<file path="src/rtl/free_list_if.sv">
// Rename/commit-facing bundle of the physical-register free list.
// master drives requests and returns; slave is the free list itself.
interface free_list_if #(
    parameter int PREG_W = 6,
    parameter int PTR_W  = 6
);
    logic              alloc_req_i;
    logic              alloc_gnt_o;
    logic [PREG_W-1:0] alloc_preg_o;
    logic              free_valid_i;
    logic [PREG_W-1:0] free_preg_i;
    logic              ckpt_save_i;
    logic              ckpt_restore_i;
    logic              ckpt_valid_o;
    logic [PTR_W-1:0]  count_o;
    logic              empty_o;
    logic              overflow_o;

    modport master (
        output alloc_req_i, free_valid_i, free_preg_i,
        output ckpt_save_i, ckpt_restore_i,
        input  alloc_gnt_o, alloc_preg_o, ckpt_valid_o,
        input  count_o, empty_o, overflow_o
    );

    modport slave (
        input  alloc_req_i, free_valid_i, free_preg_i,
        input  ckpt_save_i, ckpt_restore_i,
        output alloc_gnt_o, alloc_preg_o, ckpt_valid_o,
        output count_o, empty_o, overflow_o
    );
endinterface

</file>
<file path="src/rtl/free_list.sv">
// Physical-register free list: circular FIFO of unmapped pregs.
// Define FREE_LIST_CKPT_EN for single-checkpoint allocation rewind.
module free_list #(
    parameter int NUM_PREGS = 64,
    parameter int NUM_AREGS = 32,
    parameter int PREG_W    = $clog2(NUM_PREGS)
) (
    input logic       clk,
    input logic       rst,
    free_list_if.slave bus
);
    localparam int DEPTH = NUM_PREGS - NUM_AREGS;
    localparam int PTR_W = $clog2(DEPTH) + 1;
    localparam int IDX_W = PTR_W - 1;

    logic [PREG_W-1:0] mem_q [DEPTH];
    logic [PREG_W-1:0] mem_d [DEPTH];
    logic [PTR_W-1:0]  head_q, head_d;
    logic [PTR_W-1:0]  tail_q, tail_d;
    logic              ovf_q, ovf_d;
    logic [PTR_W-1:0]  count;
    logic              empty;
    logic              full;
    logic              ret;
    logic              push;
    logic              gnt;
    logic              restore;

    assign count = tail_q - head_q;
    assign empty = (count == '0);
    assign full  = (count == PTR_W'(DEPTH));
    // p0 is hardwired x0 and must never enter the list
    assign ret   = bus.free_valid_i && (bus.free_preg_i != '0);
    assign push  = ret && !full;

`ifdef FREE_LIST_CKPT_EN
    logic [PTR_W-1:0] ckpt_head_q, ckpt_head_d;
    logic             ckpt_valid_q, ckpt_valid_d;

    assign restore = bus.ckpt_restore_i;
`else
    logic unused_ckpt;

    assign restore     = 1'b0;
    assign unused_ckpt = bus.ckpt_save_i ^ bus.ckpt_restore_i;
`endif

    assign gnt = bus.alloc_req_i && !empty && !restore;

    always_comb begin
        head_d = head_q;
        tail_d = tail_q;
        mem_d  = mem_q;
        ovf_d  = ret && full;
        if (gnt) begin
            head_d = head_q + PTR_W'(1);
        end
        if (push) begin
            mem_d[tail_q[IDX_W-1:0]] = bus.free_preg_i;
            tail_d = tail_q + PTR_W'(1);
        end
`ifdef FREE_LIST_CKPT_EN
        ckpt_head_d  = ckpt_head_q;
        ckpt_valid_d = ckpt_valid_q;
        if (restore) begin
            if (ckpt_valid_q) begin
                head_d       = ckpt_head_q;
                ckpt_valid_d = 1'b0;
            end
        end else if (bus.ckpt_save_i) begin
            // snapshot is the post-edge head, so a same-cycle pop is kept
            ckpt_head_d  = head_d;
            ckpt_valid_d = 1'b1;
        end
`endif
    end

    always_ff @(posedge clk) begin
        if (rst) begin
            for (int i = 0; i < DEPTH; i++) begin
                mem_q[i] <= PREG_W'(NUM_AREGS + i);
            end
            head_q <= '0;
            tail_q <= PTR_W'(DEPTH);
            ovf_q  <= 1'b0;
        end else begin
            mem_q  <= mem_d;
            head_q <= head_d;
            tail_q <= tail_d;
            ovf_q  <= ovf_d;
        end
    end

`ifdef FREE_LIST_CKPT_EN
    always_ff @(posedge clk) begin
        if (rst) begin
            ckpt_head_q  <= '0;
            ckpt_valid_q <= 1'b0;
        end else begin
            ckpt_head_q  <= ckpt_head_d;
            ckpt_valid_q <= ckpt_valid_d;
        end
    end

    assign bus.ckpt_valid_o = ckpt_valid_q;
`else
    assign bus.ckpt_valid_o = 1'b0;
`endif

    assign bus.alloc_gnt_o  = gnt;
    assign bus.alloc_preg_o = mem_q[head_q[IDX_W-1:0]];
    assign bus.count_o      = count;
    assign bus.empty_o      = empty;
    assign bus.overflow_o   = ovf_q;
endmodule

</file>
<file path="src/flat_wrapper.sv">
// flat-port wrapper written by rule: the top's interface ports become plain ports
module free_list_flat 
#(
    parameter int NUM_PREGS = 64,
    parameter int NUM_AREGS = 32,
    parameter int PREG_W    = $clog2(NUM_PREGS)
)
  (clk, rst, bus_alloc_req_i, bus_free_valid_i, bus_free_preg_i, bus_ckpt_save_i, bus_ckpt_restore_i, bus_alloc_gnt_o, bus_alloc_preg_o, bus_ckpt_valid_o, bus_count_o, bus_empty_o, bus_overflow_o);
  free_list_if #(.PREG_W(PREG_W), .PTR_W(6)) bus_i ();
  input logic clk;
  input logic rst;
  input wire logic [$bits(bus_i.alloc_req_i)-1:0] bus_alloc_req_i;
  input wire logic [$bits(bus_i.free_valid_i)-1:0] bus_free_valid_i;
  input wire logic [$bits(bus_i.free_preg_i)-1:0] bus_free_preg_i;
  input wire logic [$bits(bus_i.ckpt_save_i)-1:0] bus_ckpt_save_i;
  input wire logic [$bits(bus_i.ckpt_restore_i)-1:0] bus_ckpt_restore_i;
  output wire logic [$bits(bus_i.alloc_gnt_o)-1:0] bus_alloc_gnt_o;
  output wire logic [$bits(bus_i.alloc_preg_o)-1:0] bus_alloc_preg_o;
  output wire logic [$bits(bus_i.ckpt_valid_o)-1:0] bus_ckpt_valid_o;
  output wire logic [$bits(bus_i.count_o)-1:0] bus_count_o;
  output wire logic [$bits(bus_i.empty_o)-1:0] bus_empty_o;
  output wire logic [$bits(bus_i.overflow_o)-1:0] bus_overflow_o;
  assign bus_i.alloc_req_i = bus_alloc_req_i;
  assign bus_i.free_valid_i = bus_free_valid_i;
  assign bus_i.free_preg_i = bus_free_preg_i;
  assign bus_i.ckpt_save_i = bus_ckpt_save_i;
  assign bus_i.ckpt_restore_i = bus_ckpt_restore_i;
  assign bus_alloc_gnt_o = bus_i.alloc_gnt_o;
  assign bus_alloc_preg_o = bus_i.alloc_preg_o;
  assign bus_ckpt_valid_o = bus_i.ckpt_valid_o;
  assign bus_count_o = bus_i.count_o;
  assign bus_empty_o = bus_i.empty_o;
  assign bus_overflow_o = bus_i.overflow_o;
  free_list #(.NUM_PREGS(NUM_PREGS), .NUM_AREGS(NUM_AREGS), .PREG_W(PREG_W)) u_core (.clk(clk), .rst(rst), .bus(bus_i));
endmodule
</file>
<file path="config.mk">
export PLATFORM = ihp-sg13g2
export DESIGN_NAME = free_list_flat
export DESIGN_NICKNAME = d
export VERILOG_FILES = /design/src/rtl/free_list_if.sv /design/src/rtl/free_list.sv /design/src/flat_wrapper.sv
export SDC_FILE = /design/constraint.sdc
export NUM_CORES = 1
export LEC_CHECK = 0
export BUFFER_PORTS_ARGS = -buffer_cell sg13g2_buf_2
export CAP_MARGIN = 20
export CORE_AREA = 18 18 218 221
export DETAILED_ROUTE_END_ITERATION = 8
export DIE_AREA = 0 0 236 239
export PLACE_DENSITY_LB_ADDON = 0.25
export SYNTH_ARGS = -nofsm -noshare
export SYNTH_HDL_FRONTEND = slang
export SYNTH_SLANG_ARGS = --single-unit
</file>
<file path="constraint.sdc">
create_clock -name clk -period 4.67 [get_ports clk]
set_clock_uncertainty 0.1 [all_clocks]
set_input_delay 0.467 -clock clk [delete_from_list [all_inputs] [get_ports clk]]
set_output_delay 0.467 -clock clk [all_outputs]
set_load 0.1 [all_outputs]
</file>
# --- Yosys cells after proc, flatten, opt, wreduce, memory -nomap -nowiden ---
# Cells that the tools add are included.
classes:
  add_sub_neg: 3
  n_mul: 0
  n_div: 0
  magnitude_cmp: 3
  eq_ne: 1
  shift: 0
  n_mux: 6
  bitwise_logic: 2
  n_reduce_logical: 9
ops:
  columns: ["cell", "count"]
  rows:
  - ["bitwise mux 192 bit", 1]
  - ["binary-select mux 6 bit (select 5 bit)", 1]
  - ["demux 6 bit (select 5 bit)", 1]
  - ["two-way mux 6 bit", 3]
  - ["adder 6 x 1 -> 6 bit (second input constant)", 2]
  - ["greater-or-equal comparator 6 bit (second input constant)", 2]
  - ["NOT 5 -> 6 bit", 2]
  - ["equality test 6 bit (second input constant)", 1]
  - ["logical NOT 6 bit", 1]
  - ["< comparator 6 x 1 -> 1 bit (second input constant)", 1]
  - ["nonzero test 6 bit", 1]
  - ["subtractor 6 bit", 1]
  - ["logical AND 1 bit", 5]
  - ["logical NOT 1 bit", 2]
word_totals:
  reg_bits: 205
  latch_bits: 0
  mem_bits_rw: 0
  mem_bits_ro: 0
  in_bits: 12
  output_inout_bits: 16
  wordCells: 59
  n_memories: 0

# --- Longest topological paths before layout ---
# Gate-level depths: netlist of the first run.
depth:
  ltp_word: 6
  depth_mapped: 14

# --- Worst setup path after synthesis of the first run ---
# OpenSTA, ideal clock, no wires.
synth_timing:
  kind: "flip-flop to output port"
  from: "register u_core.tail_q[0]"
  to: "output port bus_alloc_gnt_o"
  t_arrival_ns: 2.183
  t_required_ns: 4.103
  slack_ns: 1.920
  path_stages_with_launch: 9
  cell_sequence: "dfrbpq_1 > buf_4 > xor2_1 > nor3_1 > nand2_1 > o21ai_1 > buf_2 > buf_2 > a21oi_1"
synth_between:
  elab_chain_len: 4
synth_lines:
  columns: ["item", "line_no", "source"]
  rows:
  - ["start, declared", "free_list.sv:19", "logic [PTR_W-1:0] tail_q, tail_d;"]
  - ["start signal, assigned", "free_list.sv:84", "tail_q <= PTR_W'(DEPTH);"]
  - ["start signal, assigned", "free_list.sv:89", "tail_q <= tail_d;"]
  - ["subtractor 6 bit", "free_list.sv:29", "assign count = tail_q - head_q;"]
  - ["named net bus_count_o[0]", "flat_wrapper.sv:20", "output wire logic [$bits(bus_i.count_o)-1:0] bus_count_o;"]
  - ["logical NOT 6 bit", "free_list.sv:30", "assign empty = (count == '0);"]
  - ["logical NOT 1 bit", "free_list.sv:48", "assign gnt = bus.alloc_req_i && !empty && !restore;"]
  - ["logical AND 1 bit", "free_list.sv:48", null]
  - ["end, declared", "flat_wrapper.sv:17", "output wire logic [$bits(bus_i.alloc_gnt_o)-1:0] bus_alloc_gnt_o;"]
# The timed path passes the listed nets, and every way through them passes these cells.

# --- Worst setup path in the final report of the first run ---
layout_timing:
  from: "register u_core.head_q[1]"
  to: "output port bus_alloc_preg_o[2]"
layout_between:
  elab_chain_len: 4
layout_lines:
  columns: ["item", "line_no", "source"]
  rows:
  - ["start, declared", "free_list.sv:18", "logic [PTR_W-1:0] head_q, head_d;"]
  - ["start signal, assigned", "free_list.sv:83", "head_q <= '0;"]
  - ["start signal, assigned", "free_list.sv:88", "head_q <= head_d;"]
  - ["NOT 5 -> 6 bit (implied by the code)", "free_list.sv:111", "assign bus.alloc_preg_o = mem_q[head_q[IDX_W-1:0]];"]
  - ["binary-select mux 6 bit (select 5 bit)", "free_list.sv:111", null]
  - ["two-way mux 6 bit (implied by the code) (2 in a row)", "free_list.sv:111", null]
  - ["end, declared", "flat_wrapper.sv:18", "output wire logic [$bits(bus_i.alloc_preg_o)-1:0] bus_alloc_preg_o;"]
# Every way passes these cells. The select of a mux whose other input is x is not followed.

==> impl_metrics.env, run 1 <==
export IMPL_path_class="reg2out"
export IMPL_fp_dieW_um=236
export IMPL_grt_max_degree=9
export IMPL_final_cells=1243
export IMPL_numCtsBuffers=31
export IMPL_synthesis_instances=988
export IMPL_initial_utilization_pct=49.4
export IMPL_rsz0062_at_grt="false"
export IMPL_yosysTopAreaCell="dfrbpq_1"
export IMPL_fmax_mhz=307
export IMPL_htree_levels=2
export IMPL_synth_area_leaders="dfrbpq_1, mux4_1, mux2_1, a21oi_1, nor3_1"
export IMPL_path_clk_slew_ns=0.03
export IMPL_die_h_um=239
export IMPL_post_drt_wl_per_cell_um=29.7
export IMPL_antenna_left=0
export IMPL_portBuffers=24
export IMPL_route_metal4_wl_um=713
export IMPL_worst_pin_slew_ns=0.663
export IMPL_grt_usage_pct=8.72
export IMPL_leakagePower_nw=1210
export IMPL_drc=0
export IMPL_hp_class="reg2reg"
export IMPL_postCtsResizedCells=0
export IMPL_avgSynthCellArea_um2=20.0
export IMPL_finalCritPeriodShare_pct=69.8
export IMPL_crit_chain="buf_1, buf_1, buf_1, buf_1, buf_1, mux4_1, mux4_1, mux2_1, buf_2"
export IMPL_cpPeakStageDelay_ns=0.33
export IMPL_path_max_fanout=8
export IMPL_antenna_found_initial=0
export IMPL_total_power_mw=4.89
export IMPL_dr_wl_metal3_mm=17.1
export IMPL_die_area_um2=56400
export IMPL_grt_pass1_wl_mm=57.3
export IMPL_cts_tree="done"
export IMPL_cp_data_arrival_time_ns=2.69
export IMPL_overflow=0
export IMPL_synth_area_um2=19800
export IMPL_path_delay_family="buffers and inverters"
export IMPL_well_tap_count=0
export IMPL_fin_ws_ns=1.41
export IMPL_tns_ns=0
export IMPL_post_cts_setup_buffers=0
export IMPL_pin_count=28
export IMPL_critPathLaunchType="flip-flop"
export IMPL_drive_gt1_share_pct=5.39
export IMPL_synth_top_area_share_pct=50.8
export IMPL_drv_fanout=0
export IMPL_synth_cell_type_count=36
export IMPL_crit_required_ns=4.10
export IMPL_dp_hpwl_mm=28.0
export IMPL_wl_metal2_mm=19.2
export IMPL_cp_num_buf_inv=6
export IMPL_cts_sinks=205
export IMPL_setup_violations=0
export IMPL_syn2layout_area_growth_pct=14.7
export IMPL_clkLatencyLatePin_ns=0.30
export IMPL_fin_util_pct=56.7
export IMPL_drt_initial_drc_count=396
export IMPL_dp_cells=1209
export IMPL_seq_area_frac_synth_pct=50.8
export IMPL_post_route_cell_area_um2=22700
export IMPL_report_final_slew_viol_count=0
export IMPL_clock_path_buffers=3
export IMPL_wirelength_mm=37.0
export IMPL_drt_pass1_iterations=4
export IMPL_worstSetupEndpointType="primary output"
export IMPL_via_count=7519
export IMPL_hold_slack_ns=0.201
export IMPL_num_rows=53
export IMPL_gp_congestion=0.445
export IMPL_ys_ff_latch=205
export IMPL_nFillCells=2073
export IMPL_powerDensity_nw_per_um2=215
export IMPL_crit_top_cell="buf_1"
export IMPL_viasPerCell=6.05
export IMPL_diodes=0
export IMPL_relSlewSlack_pct=73.6
export IMPL_cts_root_buf="buf_8"
export IMPL_final_nets=1254
export IMPL_place_area_um2=21300
export IMPL_ys_warn_count=1
export IMPL_slowest_stage="buf_1"
export IMPL_dpl_worst_slack_ns=1.75
export IMPL_vdd_ir_drop_max_mv=6.67
export IMPL_status="complete, no violations"
export IMPL_core_um2=40000
export IMPL_hold_viol=0
export IMPL_maxCapViolCount=0
export IMPL_grt_pass1_vias=7893
export IMPL_hold_buffers=0
export IMPL_period_needed_ns=3.26
-- cell families (layout without fill, tap and decap cells) --
family	after synthesis	in the layout	share of synthesized area, %
AOI/OAI and AO/OA	139	139	6.44
buffers and inverters	118	169	5.10
and+or+nand+nor	349	349	15.8
muxes	160	160	20.7
DFF	205	205	50.8
xor gates and xnor gates	15	15	1.10
other	2	206	0.0734
-- layout by cell type (no fill, tap or decap), types with 7 or more instances in the layout --
cell	n
a21oi_1	129
and2_1	9
buf_1	102
buf_16	28
buf_2	24
dfrbpq_1	205
inv_1	8
mux2_1	100
mux4_1	60
nand2_1	52
nand2b_1	46
nand3_1	22
nor2_1	24
nor2b_1	48
nor3_1	65
o21ai_1	7
or2_1	62
tiehi	205
xnor2_1	8
xor2_1	7
-- area by class of cell --
type                       count  area [um^2]  area share [%]
clock buffer                  34         1410            6.22
inverter                       9         61.7           0.272
multi-input combinational    663         8710            38.4
sequential                   205        10000            44.3
tie                          206         1500            6.59
timing repair buffer         126          958            4.22
-- tightest hold or removal path, delay by kind of cell (launching register included) --
kind / cells / cell delay, ns
AND/OR/NAND/NOR: 1 / 0.04
AO/OA/AOI/OAI: 1 / 0.05
flip-flops: 1 / 0.17
-- flip-flops by register name, summed over array words and instances, names as in the netlist --
register / count
u_core.mem_q: 192
u_core.head_q: 6
u_core.tail_q: 6
u_core.bus.overflow_o: 1
-- synthesized netlist by cell type --
cell type	count
or3_1	1
and4_1	3
nand2_2	2
mux2_1	100
inv_8	1
xnor2_1	8
buf_16	1
nand2_1	52
nand2b_1	46
inv_1	8
and2_1	9
nand4_1	6
a21o_1	2
buf_1	73
tielo	1
nor2b_1	48
buf_4	2
nor3_1	65
mux4_1	60
buf_8	3
or2_1	62
o21ai_1	7
a21oi_1	129
tiehi	1
a221oi_1	1
nor4_1	1
buf_2	30
nand3_1	22
xor2_1	7
and2_2	1
nor2_1	24
nor4_2	3
nand2b_2	1
nor2b_2	1
dfrbpq_1	205
and3_1	2
-- worst paths after layout --
check        slack, ns                   to               from  depth (start not counted)
min reg2reg       0.20    u_core.mem_q[133]  u_core.mem_q[133]                          2
min               0.20    u_core.mem_q[133]  u_core.mem_q[133]                          2
max reg2reg       1.77    u_core.mem_q[149]   u_core.tail_q[2]                         12
max               1.41  bus_alloc_preg_o[2]   u_core.head_q[1]                          9
-- layer usage --
| metal | global-route usage, % | share of wire, % | up-vias |
|---|---|---|---|
| Metal1 | - | - | 3988 |
| Metal2 | 20.8 | 52 | 3428 |
| Metal5 | 0 | 0 | - |
| Metal4 | 0.0907 | 1.9 | 0 |
| Metal3 | 14.5 | 46 | 103 |
-- where the power goes --
| group | switching [mW] | total, mW | internal (mW) |
|---|---|---|---|
| registers | 0.0128 | 2.30 | 2.29 |
| clock network | 0.512 | 1.47 | 0.960 |
| logic | 0.644 | 1.11 | 0.464 |
(Power assumes the default switching activity.)
==> run 2: changes to the inputs <==
==> constraint.sdc (replaced) <==
create_clock -name clk -period 2.8 [get_ports clk]
set_clock_uncertainty 0.1 [all_clocks]
set_input_delay 0.28 -clock clk [delete_from_list [all_inputs] [get_ports clk]]
set_output_delay 0.28 -clock clk [all_outputs]
set_load 0.1 [all_outputs]
==> impl_metrics.env, run 2 (same netlist as run 1, synthesis figures left out) <==
export IMPL_hold_viol=0
export IMPL_grt_pass1_vias=7989
export IMPL_relSlewSlack_pct=73.8
export IMPL_period_needed_ns=2.61
export IMPL_critPathLaunchType="flip-flop"
export IMPL_place_area_um2=21400
export IMPL_crit_required_ns=2.42
export IMPL_post_route_cell_area_um2=22800
export IMPL_post_drt_wl_per_cell_um=29.9
export IMPL_worst_pin_slew_ns=0.657
export IMPL_maxCapViolCount=0
export IMPL_drt_initial_drc_count=435
export IMPL_grt_usage_pct=8.68
export IMPL_clock_path_buffers=3
export IMPL_wirelength_mm=37.4
export IMPL_syn2layout_area_growth_pct=15.2
export IMPL_num_rows=53
export IMPL_rsz0062_at_grt="false"
export IMPL_die_h_um=239
export IMPL_setup_violations=0
export IMPL_hp_class="in2reg"
export IMPL_tns_ns=0
export IMPL_viasPerCell=6.18
export IMPL_top_regs="u_core.mem_q: 192 flops, u_core.head_q: 6 flops, u_core.tail_q: 6 flops"
export IMPL_fp_dieW_um=236
export IMPL_overflow=0
export IMPL_via_count=7739
export IMPL_path_clk_slew_ns=0.03
export IMPL_final_nets=1263
export IMPL_fin_ws_ns=0.188
export IMPL_total_power_mw=8.19
export IMPL_initial_utilization_pct=49.4
export IMPL_numCtsBuffers=31
export IMPL_path_class="reg2out"
export IMPL_drc=0
export IMPL_clkLatencyLatePin_ns=0.30
export IMPL_cts_sinks=205
export IMPL_grt_pass1_wl_mm=56.8
export IMPL_core_um2=40000
export IMPL_multi_input_area_um2=8710
export IMPL_postCtsResizedCells=0
export IMPL_grt_max_degree=9
export IMPL_drive_gt1_share_pct=5.43
export IMPL_die_area_um2=56400
export IMPL_seq_area_um2=10000
export IMPL_hold_slack_ns=0.0988
export IMPL_powerDensity_nw_per_um2=359
export IMPL_gp_congestion=0.451
export IMPL_final_cell_mix="dfrbpq_1, tiehi, a21oi_1"
export IMPL_fmax_mhz=383
export IMPL_pin_count=28
export IMPL_well_tap_count=0
export IMPL_htree_levels=2
export IMPL_report_final_slew_viol_count=0
export IMPL_leakagePower_nw=1200
export IMPL_drt_pass1_iterations=5
export IMPL_drv_fanout=0
export IMPL_finalCritPeriodShare_pct=93.3
export IMPL_antenna_found_initial=0
export IMPL_path_max_fanout=8
export IMPL_dpl_worst_slack_ns=0.279
export IMPL_cts_tree="done"
export IMPL_post_cts_setup_buffers=0
export IMPL_status="complete, no violations"
export IMPL_portBuffers=24
export IMPL_hold_buffers=0
export IMPL_largest_reg_flops=192
export IMPL_vdd_ir_drop_max_mv=8.82
export IMPL_top_register="u_core.mem_q"
export IMPL_nFillCells=2071
export IMPL_dp_hpwl_mm=28.2
export IMPL_diodes=0
export IMPL_worstSetupEndpointType="primary output"
export IMPL_antenna_left=0
export IMPL_cts_root_buf="buf_8"
export IMPL_cp_data_arrival_time_ns=2.23
-- run 2: layout make-up --
class,instances,area share [%]
timing repair buffer,135,4.66
clock buffer,34,6.20
tie,206,6.56
multi-input combinational,663,38.2
inverter,9,0.271
sequential,205,44.1
-- run 2: worst paths after layout --
check / slack (ns) / cells after the start / start / endpoint
max reg2reg: 0.25 / 11 / u_core.tail_q[2] / u_core.mem_q[105]
min: 0.1 / 3 / bus_free_preg_i[4] / u_core.mem_q[142]
max: 0.19 / 6 / u_core.head_q[0] / bus_alloc_preg_o[1]
min reg2reg: 0.20 / 2 / u_core.mem_q[63] / u_core.mem_q[63]
-- run 2: metal layers --
layer | vias to the layer above | part of all wire (%) | global-route usage (%) | wire length [um]
Metal1 | 4006 | - | - | -
Metal2 | 3603 | 51 | 20.4 | 19100
Metal4 | 2 | 2.5 | 0 | 924
Metal5 | - | 0.0053 | 0 | 2
Metal3 | 128 | 46 | 14.8 | 17400
-- run 2: through the flow --
| step | std cells | util [%] |
|---|---|---|
| 5_1_grt | 1252 | 57.0 |
| 3_3_place_gp | 1218 | 53.4 |
| 4_1_cts | 1252 | 57.0 |
| 3_5_place_dp | 1218 | 53.4 |
| 6_report | 1252 | 57.0 |
| 2_1_floorplan | 1192 | - |
-- run 2: report_power, final --
part	total (mW)	internal [mW]	switching, mW
Sequential	3.85	3.82	0.0256
Clock	2.46	1.60	0.864
Combinational	1.88	0.794	1.08
Total	8.19	6.22	1.97
-- run 2: critical path: stages, from the launching register on --
cell	delay, ns
dfrbpq_1	0.22
buf_1	0.32
buf_1	0.44
mux4_1	0.37
mux4_1	0.23
mux2_1	0.14
buf_2	0.20
==> run 3: changes to the inputs <==
--- a/config.mk
+++ b/config.mk
@@ -7,9 +7,9 @@
 export LEC_CHECK = 0
 export BUFFER_PORTS_ARGS = -buffer_cell sg13g2_buf_2
 export CAP_MARGIN = 20
-export CORE_AREA = 18 18 218 221
+export CORE_AREA = 18 18 207 210
 export DETAILED_ROUTE_END_ITERATION = 8
-export DIE_AREA = 0 0 236 239
+export DIE_AREA = 0 0 225 228
 export PLACE_DENSITY_LB_ADDON = 0.25
 export SYNTH_ARGS = -nofsm -noshare
 export SYNTH_HDL_FRONTEND = slang
==> impl_metrics.env, run 3 (same netlist as run 1, synthesis figures left out) <==
export IMPL_path_clk_slew_ns=0.03
export IMPL_clkLatencyLatePin_ns=0.30
export IMPL_numCtsBuffers=31
export IMPL_grt_pass1_vias=8131
export IMPL_overflow=0
export IMPL_wirelength_mm=37.7
export IMPL_clock_path_buffers=3
export IMPL_maxCapViolCount=0
export IMPL_routed_top_layer="Metal4"
export IMPL_relSlewSlack_pct=71.0
export IMPL_hold_viol=0
export IMPL_die_area_um2=51300
export IMPL_grt_pass1_wl_mm=58.1
export IMPL_final_nets=1267
export IMPL_critPathLaunchType="flip-flop"
export IMPL_period_needed_ns=2.61
export IMPL_drive_gt1_share_pct=5.57
export IMPL_leakagePower_nw=942
export IMPL_drv_fanout=0
export IMPL_drc=0
export IMPL_dp_cells=1221
export IMPL_dr_wl_metal3_mm=17.1
export IMPL_grt_usage_pct=9.75
export IMPL_crit_required_ns=2.42
export IMPL_via_count=7803
export IMPL_pin_count=28
export IMPL_final_cells=1256
export IMPL_antenna_left=0
export IMPL_hp_class="in2reg"
export IMPL_diodes=0
export IMPL_num_rows=50
export IMPL_route_metal4_wl_um=967
export IMPL_hold_slack_ns=0.151
export IMPL_cp_data_arrival_time_ns=2.23
export IMPL_top_regs="u_core.mem_q: 192 flops, u_core.head_q: 6 flops, u_core.tail_q: 6 flops"
export IMPL_core_um2=35700
export IMPL_gp_congestion=0.500
export IMPL_syn2layout_area_growth_pct=15.2
export IMPL_cts_sinks=205
export IMPL_path_max_fanout=8
export IMPL_fp_dieW_um=225
export IMPL_tns_ns=0
export IMPL_grt_max_degree=9
export IMPL_path_class="reg2out"
export IMPL_die_h_um=228
export IMPL_final_cell_mix="dfrbpq_1, tiehi, a21oi_1"
export IMPL_htree_levels=2
export IMPL_report_final_slew_viol_count=0
export IMPL_finalCritPeriodShare_pct=93.4
export IMPL_post_drt_wl_per_cell_um=30.0
export IMPL_worstSetupEndpointType="primary output"
export IMPL_cts_root_buf="buf_8"
export IMPL_hold_buffers=0
export IMPL_worst_pin_slew_ns=0.728
export IMPL_rsz0062_at_grt="false"
export IMPL_fmax_mhz=382
export IMPL_antenna_found_initial=0
export IMPL_top_register="u_core.mem_q"
export IMPL_status="complete, no violations"
export IMPL_setup_violations=0
export IMPL_wl_metal2_mm=19.7
export IMPL_cts_tree="done"
export IMPL_portBuffers=24
export IMPL_drt_initial_drc_count=394
export IMPL_largest_reg_flops=192
export IMPL_well_tap_count=0
export IMPL_drt_pass1_iterations=5
export IMPL_powerDensity_nw_per_um2=359
export IMPL_vdd_ir_drop_max_mv=9.08
export IMPL_dp_hpwl_mm=28.5
export IMPL_viasPerCell=6.21
export IMPL_initial_utilization_pct=55.5
-- run 3: cell count changes in the layout (fill, tap and decap cells not counted), sizes merged --
cell | previous run | this run
buf | 169 | 173
-- run 3: final timing paths --
path / start / endpoint / slack, ns / cells past startpoint
max reg2reg: u_core.tail_q[2] / u_core.tail_q[5] / 0.31 / 10
min reg2reg: u_core.mem_q[61] / u_core.mem_q[61] / 0.21 / 2
min: bus_free_preg_i[0] / u_core.mem_q[90] / 0.15 / 3
max: u_core.head_q[1] / bus_alloc_preg_o[5] / 0.19 / 7
-- run 3: final cells by class --
cell class / count / area, um^2
multi-input combinational: 663 / 8710
tie: 206 / 1500
fill: 1693 / 12900
sequential: 205 / 10000
inverter: 9 / 61.7
timing repair buffer: 139 / 1060
clock buffer: 34 / 1410
-- run 3: metrics by stage --
stage	worst slack [ns]	instance area, um^2	power (mW)	util, %
floorplan	0.0651	21300	5.45	-
global placement	0.349	21400	5.72	59.9
detailed placement	0.275	21400	5.74	59.9
CTS	0.129	22800	8.18	63.9
global route	0.0293	22800	8.37	63.9
finish	0.185	22800	8.18	63.9
-- run 3: layer usage --
layer / GRT usage, % / vias up
Metal1: - / 4008
Metal2: 24.0 / 3648
Metal3: 15.8 / 147
Metal5: 0 / -
Metal4: 0.243 / 0
-- run 3: report_power, final --
group,internal (mW),switching (mW)
combinational,0.790,1.08
clock,1.60,0.854
sequential,3.82,0.0304
total,6.21,1.97
-- run 3: repair_timing --
item | CTS | global route
setup buffers | 0 | 1
gates resized for setup | 0 | 0
setup endpoints to repair | 0 | 1
-- run 3: critical path, cell delays in order (launching register included) --
cell and delay [ns]:
dfrbpq_1 0.28, buf_1 0.25, buf_1 0.33, buf_1 0.27
mux4_1 0.23, mux4_1 0.22, mux2_1 0.15, buf_2 0.20
